**src/rtl/serial_subtractor_pkg.sv**
```systemverilog
// Shared types for the bit-serial subtractor: FSM state encoding, default width
// and the signed-overflow rule.
package serial_subtractor_pkg;

   localparam int SUB_WIDTH = 4;

   typedef enum logic [1:0] {
      ST_IDLE  = 2'd0,
      ST_SHIFT = 2'd1,
      ST_DONE  = 2'd2
   } state_e;

   // Overflow only possible when operand signs differ and the result sign leaves the minuend's.
   function automatic logic calc_ovf(input logic a_msb, input logic b_msb, input logic d_msb);
      return (a_msb != b_msb) && (d_msb != a_msb);
   endfunction

endpackage

```
**src/rtl/serial_subtractor_if.sv**
```systemverilog
// Operand/result handshake bundle for the serial subtractor; master is the
// upstream/downstream side, slave is the subtractor.
interface serial_subtractor_if
   import serial_subtractor_pkg::*;
#(
   parameter int WIDTH = SUB_WIDTH
);

   logic             in_valid;
   logic             in_ready;
   logic [WIDTH-1:0] a;
   logic [WIDTH-1:0] b;
   logic             out_valid;
   logic             out_ready;
   logic [WIDTH-1:0] d;
   logic             ovf;
   logic             bout;

   modport master (
      output in_valid, a, b, out_ready,
      input  in_ready, out_valid, d, ovf, bout
   );

   modport slave (
      input  in_valid, a, b, out_ready,
      output in_ready, out_valid, d, ovf, bout
   );

endinterface

```
**src/rtl/full_subtractor_bit.sv**
```systemverilog
// One-bit full subtractor cell (x - y - bin); purely combinational, no handshake,
// shared by the serial datapath and the combinational subtractor.
module full_subtractor_bit (
   input  logic x,
   input  logic y,
   input  logic bin,
   output logic diff,
   output logic bout
);

   assign diff = x ^ y ^ bin;
   assign bout = (~x & y) | (~(x ^ y) & bin);

endmodule

```
**src/rtl/serial_subtractor.sv**
```systemverilog
// Bit-serial a - b, LSB first, one full-subtractor cell; result valid WIDTH cycles after accept.
// Result held in DONE until out_ready; no new operands accepted until the result is taken.
module serial_subtractor
   import serial_subtractor_pkg::*;
#(
   parameter int WIDTH = SUB_WIDTH,
   parameter int CNT_W = 3
) (
   input  logic              clk,
   input  logic              rst_n,
   serial_subtractor_if.slave bus
);

   state_e           r_state;
   state_e           w_state_nxt;
   logic [WIDTH-1:0] r_sa;
   logic [WIDTH-1:0] r_sb;
   logic [WIDTH-1:0] r_res;
   logic [WIDTH-1:0] r_d;
   logic [CNT_W-1:0] r_cnt;
   logic             r_borrow;
   logic             r_a_msb;
   logic             r_b_msb;
   logic             r_ovf;
   logic             r_bout;

   logic             w_accept;
   logic             w_shift;
   logic             w_last;
   logic             w_diff;
   logic             w_bout_bit;
   logic [WIDTH-1:0] w_res_nxt;

   full_subtractor_bit u_fsb (
      .x    (r_sa[0]),
      .y    (r_sb[0]),
      .bin  (r_borrow),
      .diff (w_diff),
      .bout (w_bout_bit)
   );

   assign w_accept  = bus.in_valid && (r_state == ST_IDLE);
   assign w_shift   = (r_state == ST_SHIFT);
   assign w_last    = w_shift && (r_cnt == CNT_W'(WIDTH - 1));
   assign w_res_nxt = {w_diff, r_res[WIDTH-1:1]};

   always_ff @(posedge clk or negedge rst_n) begin
      if (!rst_n) begin
         r_state <= ST_IDLE;
      end else begin
         r_state <= w_state_nxt;
      end
   end

   always_comb begin
      w_state_nxt = r_state;
      case (r_state)
         ST_IDLE:  if (bus.in_valid)  w_state_nxt = ST_SHIFT;
         ST_SHIFT: if (w_last)        w_state_nxt = ST_DONE;
         ST_DONE:  if (bus.out_ready) w_state_nxt = ST_IDLE;
         default:                     w_state_nxt = ST_IDLE;
      endcase
   end

   always_ff @(posedge clk or negedge rst_n) begin
      if (!rst_n) begin
         r_sa     <= '0;
         r_sb     <= '0;
         r_res    <= '0;
         r_d      <= '0;
         r_cnt    <= '0;
         r_borrow <= 1'b0;
         r_a_msb  <= 1'b0;
         r_b_msb  <= 1'b0;
         r_ovf    <= 1'b0;
         r_bout   <= 1'b0;
      end else if (w_accept) begin
         r_sa     <= bus.a;
         r_sb     <= bus.b;
         r_borrow <= 1'b0;
         r_cnt    <= '0;
         r_a_msb  <= bus.a[WIDTH-1];
         r_b_msb  <= bus.b[WIDTH-1];
      end else if (w_shift) begin
         r_sa     <= {1'b0, r_sa[WIDTH-1:1]};
         r_sb     <= {1'b0, r_sb[WIDTH-1:1]};
         r_res    <= w_res_nxt;
         r_borrow <= w_bout_bit;
         r_cnt    <= r_cnt + CNT_W'(1);
         // Output regs load only on the final bit so d/ovf/bout stay put between results.
         if (w_last) begin
            r_d    <= w_res_nxt;
            r_bout <= w_bout_bit;
            r_ovf  <= calc_ovf(r_a_msb, r_b_msb, w_diff);
         end
      end
   end

   assign bus.in_ready  = (r_state == ST_IDLE) && rst_n;
   assign bus.out_valid = (r_state == ST_DONE);
   assign bus.d         = r_d;
   assign bus.ovf       = r_ovf;
   assign bus.bout      = r_bout;

endmodule

```
**src/flat_wrapper.sv**
```systemverilog
// flat-port wrapper written by rule: the top's interface ports become plain ports
module serial_subtractor_flat import serial_subtractor_pkg::*;
#(
   parameter int WIDTH = SUB_WIDTH,
   parameter int CNT_W = 3
)
  (clk, rst_n, bus_in_valid, bus_a, bus_b, bus_out_ready, bus_in_ready, bus_out_valid, bus_d, bus_ovf, bus_bout);
  serial_subtractor_if #(.WIDTH(WIDTH)) bus_i ();
  input  logic clk;
  input  logic rst_n;
  input wire logic [$bits(bus_i.in_valid)-1:0] bus_in_valid;
  input wire logic [$bits(bus_i.a)-1:0] bus_a;
  input wire logic [$bits(bus_i.b)-1:0] bus_b;
  input wire logic [$bits(bus_i.out_ready)-1:0] bus_out_ready;
  output wire logic [$bits(bus_i.in_ready)-1:0] bus_in_ready;
  output wire logic [$bits(bus_i.out_valid)-1:0] bus_out_valid;
  output wire logic [$bits(bus_i.d)-1:0] bus_d;
  output wire logic [$bits(bus_i.ovf)-1:0] bus_ovf;
  output wire logic [$bits(bus_i.bout)-1:0] bus_bout;
  assign bus_i.in_valid = bus_in_valid;
  assign bus_i.a = bus_a;
  assign bus_i.b = bus_b;
  assign bus_i.out_ready = bus_out_ready;
  assign bus_in_ready = bus_i.in_ready;
  assign bus_out_valid = bus_i.out_valid;
  assign bus_d = bus_i.d;
  assign bus_ovf = bus_i.ovf;
  assign bus_bout = bus_i.bout;
  serial_subtractor #(.WIDTH(WIDTH), .CNT_W(CNT_W)) u_core (.clk(clk), .rst_n(rst_n), .bus(bus_i));
endmodule
```
**config.mk**
```make
export PLATFORM = ihp-sg13g2
export DESIGN_NAME = serial_subtractor_flat
export DESIGN_NICKNAME = d
export VERILOG_FILES = /design/src/rtl/serial_subtractor_pkg.sv /design/src/rtl/serial_subtractor_if.sv /design/src/rtl/full_subtractor_bit.sv /design/src/rtl/serial_subtractor.sv /design/src/flat_wrapper.sv
export SDC_FILE = /design/constraint.sdc
export NUM_CORES = 1
export LEC_CHECK = 0
export BUFFER_PORTS_ARGS = -buffer_cell sg13g2_buf_2
export CORE_MARGIN = 35
export CORE_UTILIZATION = 45
export DETAILED_ROUTE_END_ITERATION = 16
export MAX_ROUTING_LAYER = Metal4
export PLACE_DENSITY = 0.68
export REMOVE_ABC_BUFFERS = 1
export SYNTH_ARGS = -nofsm -noshare
export SYNTH_HDL_FRONTEND = slang
export SYNTH_SLANG_ARGS = --single-unit
```
**constraint.sdc**
```tcl
create_clock -name clk -period 2.2 [get_ports clk]
set_input_delay 0.44 -clock clk [delete_from_list [all_inputs] [get_ports clk]]
set_output_delay 0.44 -clock clk [all_outputs]
set_load 0.1 [all_outputs]
```
== Word-level counts from Yosys, hierarchy flattened ==
Index checks and enable logic that the tools add are counted.
Storage, ports and cells
  output and inout port bits: 8
  logic and storage cells: 49
  register bits: 26
  input bits: 12
Cells by class
  bitwise gates (word level): 8
  $add $sub $neg: 1
  muxes and demuxes: 12
  reductions and logical operators: 9
  eq/ne operators: 8
Operators with widths (count)
  4-bit 2-to-1 mux: 4
  2-bit 2-to-1 mux: 3
  3-bit 2-to-1 mux: 2
  2-bit inequality test, second input constant: 3
  2-bit case mux with 3 select lines: 1
  3-bit AND reduction: 2
  1-bit logical AND: 4
  3-bit by 1-bit adder with 3-bit output, second input constant: 1
  3-bit by 2-bit == test with 1-bit output, second input constant: 1
  1-bit NOT: 3
  1-bit AND: 2
  2-bit by 1-bit == test with 1-bit output, second input constant: 1
  2-bit == test, second input constant: 1
  2-bit logical NOT: 1
  1-bit 2-to-1 mux: 2
  1-bit inequality test: 2
  2-bit AND reduction: 1
  2-bit nonzero test: 1
  1-bit bitwise XOR: 2
  1-bit bitwise OR: 1

== Depth between registers and ports, before layout ==
  word-level depth: 6
  mapped depth: 5
  gate-level depth less buffers: 4

== By module ==
Synthesis repeated with hierarchy kept, for this count alone.
Unflattened totals
  cells, all modules: 104
  area, all modules: 2071.6 sq um
Modules (own cells, without submodules)
  serial_subtractor: cells each 99, seq. area each 1224.7 sq um, area an instance 2018.9 sq um, times used 1
  full_subtractor_bit: cells each 5, seq. area each 0.0 sq um, area an instance 52.6 sq um, times used 1

== Worst setup path after synthesis ==
OpenSTA, ideal clock, no wires.
  path type: reg2out
  start point: register u_core.r_state[0]
  end point: output port bus_out_valid
  required time: 1.760 ns
  arrival: 1.018 ns
  stages on the path, launching flop included: 4
  buffers on the path: 2
  slack: 0.742 ns
  cells stage by stage: dfrbpq_1 > buf_8 > buf_1 > nor2_1
On the way
  word-level cells in the longest chain between the ends: 1
Ends and longest elaborated chain
  start: declaration: RTL line serial_subtractor.sv:14  | state_e r_state;
  start signal: assignment: RTL line serial_subtractor.sv:51  | r_state <= w_state_nxt;
  2-bit == test: RTL line serial_subtractor.sv:100  | assign bus.out_valid = (r_state == ST_DONE);
  end: declaration: RTL line flat_wrapper.sv:16  | output wire logic [$bits(bus_i.out_valid)-1:0] bus_out_valid;
No other way between the ends.

== Final worst setup path ==
  start point: register u_core.r_state[1]
  end point: output port bus_out_valid
Same word-level chain as after synthesis.

==> results.json <==
{
  "tritoncts": "done",
  "yosys_most_used_dff": "sg13g2_dfrbpq_1",
  "grt_setup_unrepaired": "false",
  "synth_mux_area_share_pct": 8.81,
  "top_level_ports": 20,
  "area_growth_syn_to_layout_pct": 11.6,
  "ctsHoldBuffers": 0,
  "max_clock_freq_ghz": 0.741,
  "floorplan.die_area_um2": 18900,
  "drt-metal2-wl_mm": 1.98,
  "design.core.area_um2": 4320,
  "initial_utilization_pct": 47.7,
  "clk_pin_slew_ns": 0.08,
  "worst_setup_path_start_kind": "flop",
  "yosys_warnings": 1,
  "worstReg2RegStart": "u_core.r_state[0]",
  "placed_instance_area_um2": 2240,
  "place_inst": 129,
  "drive_gt1_share_pct": 19.0,
  "tightestPinTransition_ns": 0.333,
  "synth.cell_area_um2": 2060,
  "grt_first_pass_wirelength_mm": 5.44,
  "cts_root_buf": "sg13g2_buf_2",
  "seq_area_frac_synth_pct": 59.5,
  "yosysTopAreaCell": "sg13g2_dfrbpq_1",
  "wirelength_mm": 3.50,
  "min_delay_worst_endpoint": "u_core.r_sa[1]",
  "setup_viol": 0,
  "timing_worst_setup_path_type": "flop to output pin",
  "run_status": "completed",
  "critPathCaptureType": "output pin",
  "detailedPlacementHpwl_mm": 2.80,
  "maximum_capacitance_violations": 0,
  "timing_hold_violations_final": 0,
  "post_synthesis_average_cell_area_um2": 19.2,
  "grt_remaining_overflow": 0,
  "cts-htree-levels": 2,
  "timing.final.crit_share_pct": 61.3,
  "antenna_cells": 0,
  "synthMostInstantiatedCell": "sg13g2_dfrbpq_1",
  "synthXorXnorAreaFrac_pct": 1.41,
  "cts_repair_resize_count": 0,
  "number_of_max_fanout_violations_in_the_final_report": 0,
  "largest_family_of_logic_cells_by_synthesized_area": "compound AO/OA/AOI/OAI gates",
  "min_path_type": "flop to flop",
  "postRouteAntennaNets": 0,
  "worst_r2r_endpoint": "u_core.bus.d[2]",
  "gr-usage-all-layers_pct": 3.53,
  "first_global_vias": 859,
  "power_density_nw_per_um2": 766,
  "drt-vias-per-instance": 6.03,
  "numCtsBuffers": 5,
  "worst_clock_skew_ns": 0.00933,
  "drv_slew": 0,
  "drt-initial-drc-count": 14,
  "worstSkewPairLatency_ns": 0.20,
  "fin_tns_setup_ns": 0,
  "leakage_nw": 136,
  "reg2reg_setup_slack_ns": 1.01,
  "post_cts.repair.setup_buffers": 0,
  "worst-path-max-fanout": 8,
  "slew-limit-headroom_pct": 86.7,
  "min_delay_path_depth": 2,
  "row_count": 17,
  "yosysTopAreaCellShare_pct": 59.5,
  "critPathArrivalTime_ns": 0.91,
  "count_of_unique_library_cells_instantiated_by_yosys": 19,
  "reg2regPathDepth": 4,
  "timing.critical_path.required_ns": 1.76,
  "wl_per_cell_um": 25.6,
  "gp_routability_congestion": 0.584,
  "clock_sinks": 25,
  "die_height_um": 138,
  "vdd_drop_max_v": 0.00443,
  "synthSimpleGateAreaFrac_pct": 12.2,
  "instances_no_fill": 137,
  "grt_antenna_before_repair": 0,
  "drt_pre_antenna_iters": 3,
  "metal3_wirelength_mm": 1.49,
  "portBuffers": 19,
  "cts_max_path_buffers": 2,
  "postSynthCellCount": 107,
  "finish.net_count": 148,
  "synth_compound_area_share_pct": 14.3,
  "min-delay-start": "u_core.r_sa[1]",
  "detailroute.wirelength.metal4_um": 33,
  "route.detailed.drc": 0,
  "period_minus_slack_ns": 1.35,
  "finish.instance_area_um2": 2300,
  "ys_seq_elements": 25,
  "routed-via-count": 826,
  "grt_max_degree": 9,
  "synth.top_cells.by_count": "25 x sg13g2_dfrbpq_1, 14 x sg13g2_o21ai_1, 11 x sg13g2_a22oi_1, 11 x sg13g2_nand2_1, 10 x sg13g2_mux2_1",
  "die_x_um": 138,
  "floorplan.tapcells": 0,
  "post_synth_main_area_contributors": "sg13g2_dfrbpq_1 59%, sg13g2_mux2_1 8.8%, sg13g2_o21ai_1 6.2%, sg13g2_a22oi_1 5.8%, sg13g2_nand2_1 3.9%"
}
-- placed cells by master (no fill, tap or decap), drive strengths merged --
| cell type | instances |
|---|---|
| buf | 31 |
| dfrbpq | 25 |
| o21ai | 14 |
| a22oi | 11 |
| nand2 | 11 |
| mux2 | 10 |
| inv | 9 |
| nor2 | 8 |
| nand2b | 5 |
| a21oi | 4 |
| and2 | 2 |
| xnor2 | 2 |
| nor3 | 2 |
| nor2b | 1 |
| or2 | 1 |
| a21o | 1 |
-- kinds of logic after synthesis --
logic type / count (synthesis)
buffers and inverters: 10
and+or+nand+nor: 30
AOI/OAI and AO/OA: 30
muxes: 10
xor gates and xnor gates: 2
DFF: 25
-- critical path, stage by stage (launching register included) --
cell and delay (ns):
sg13g2_dfrbpq_1 0.28, sg13g2_inv_1 0.11, sg13g2_nor2_1 0.08, sg13g2_buf_2 0.23
-- routing by layer --
metal	part of all wire, %	global-route usage (%)	vias up
Metal3	43	4.13	13
Metal4	0.94	0	0
Metal2	56	6.29	365
Metal1	-	-	448
Metal5	0	-	-
-- flip-flops by register name (all words and copies together) (netlist names) --
| name | count |
|---|---|
| u_core.r_sb | 4 |
| u_core.bus.ovf | 1 |
| u_core.r_state | 2 |
| u_core.bus.bout | 1 |
| u_core.r_b_msb | 1 |
| u_core.bus.d | 4 |
| u_core.r_a_msb | 1 |
| u_core.r_cnt | 3 |
| u_core.r_sa | 4 |
| u_core.r_res | 3 |
| u_core.r_borrow | 1 |
-- metrics by stage --
stage               util (%)  power, mW  setup slack, ns  hold WS (ns)
floorplan                  -       1.48            0.773         0.263
global placement        51.8       1.62            0.938         0.276
detailed placement      51.8       1.64            0.932         0.276
CTS                     53.2       1.78            0.824         0.298
global route            53.2       1.85            0.754         0.315
finish                  53.2       1.76            0.850         0.294
-- report_power, final --
| part | total [mW] | internal (mW) | switching [mW] |
|---|---|---|---|
| Sequential | 0.980 | 0.888 | 0.0919 |
| Clock | 0.143 | 0.0498 | 0.0927 |
| Combinational | 0.637 | 0.233 | 0.405 |
| Total | 1.76 | 1.17 | 0.589 |
-- how the worst max path moves through the flow --
stage	cells after the start	start	slack [ns]	end
floorplan	2	u_core.r_state[1]	0.77	bus_out_valid
global placement	3	rst_n	0.94	bus_in_ready
detailed placement	3	rst_n	0.93	bus_in_ready
CTS	3	u_core.r_state[1]	0.82	bus_out_valid
global route	3	u_core.r_state[1]	0.75	bus_out_valid
finish	3	u_core.r_state[1]	0.85	bus_out_valid
-- cell type report --
cell class | count | area [um2]
timing repair buffer | 26 | 223
clock buffer | 5 | 45.4
inverter | 6 | 32.7
clock inverter | 3 | 16.3
fill | 251 | 2020
multi-input combinational | 72 | 757
sequential | 25 | 1220
No activity file was read; power rests on OpenSTA's default activity.
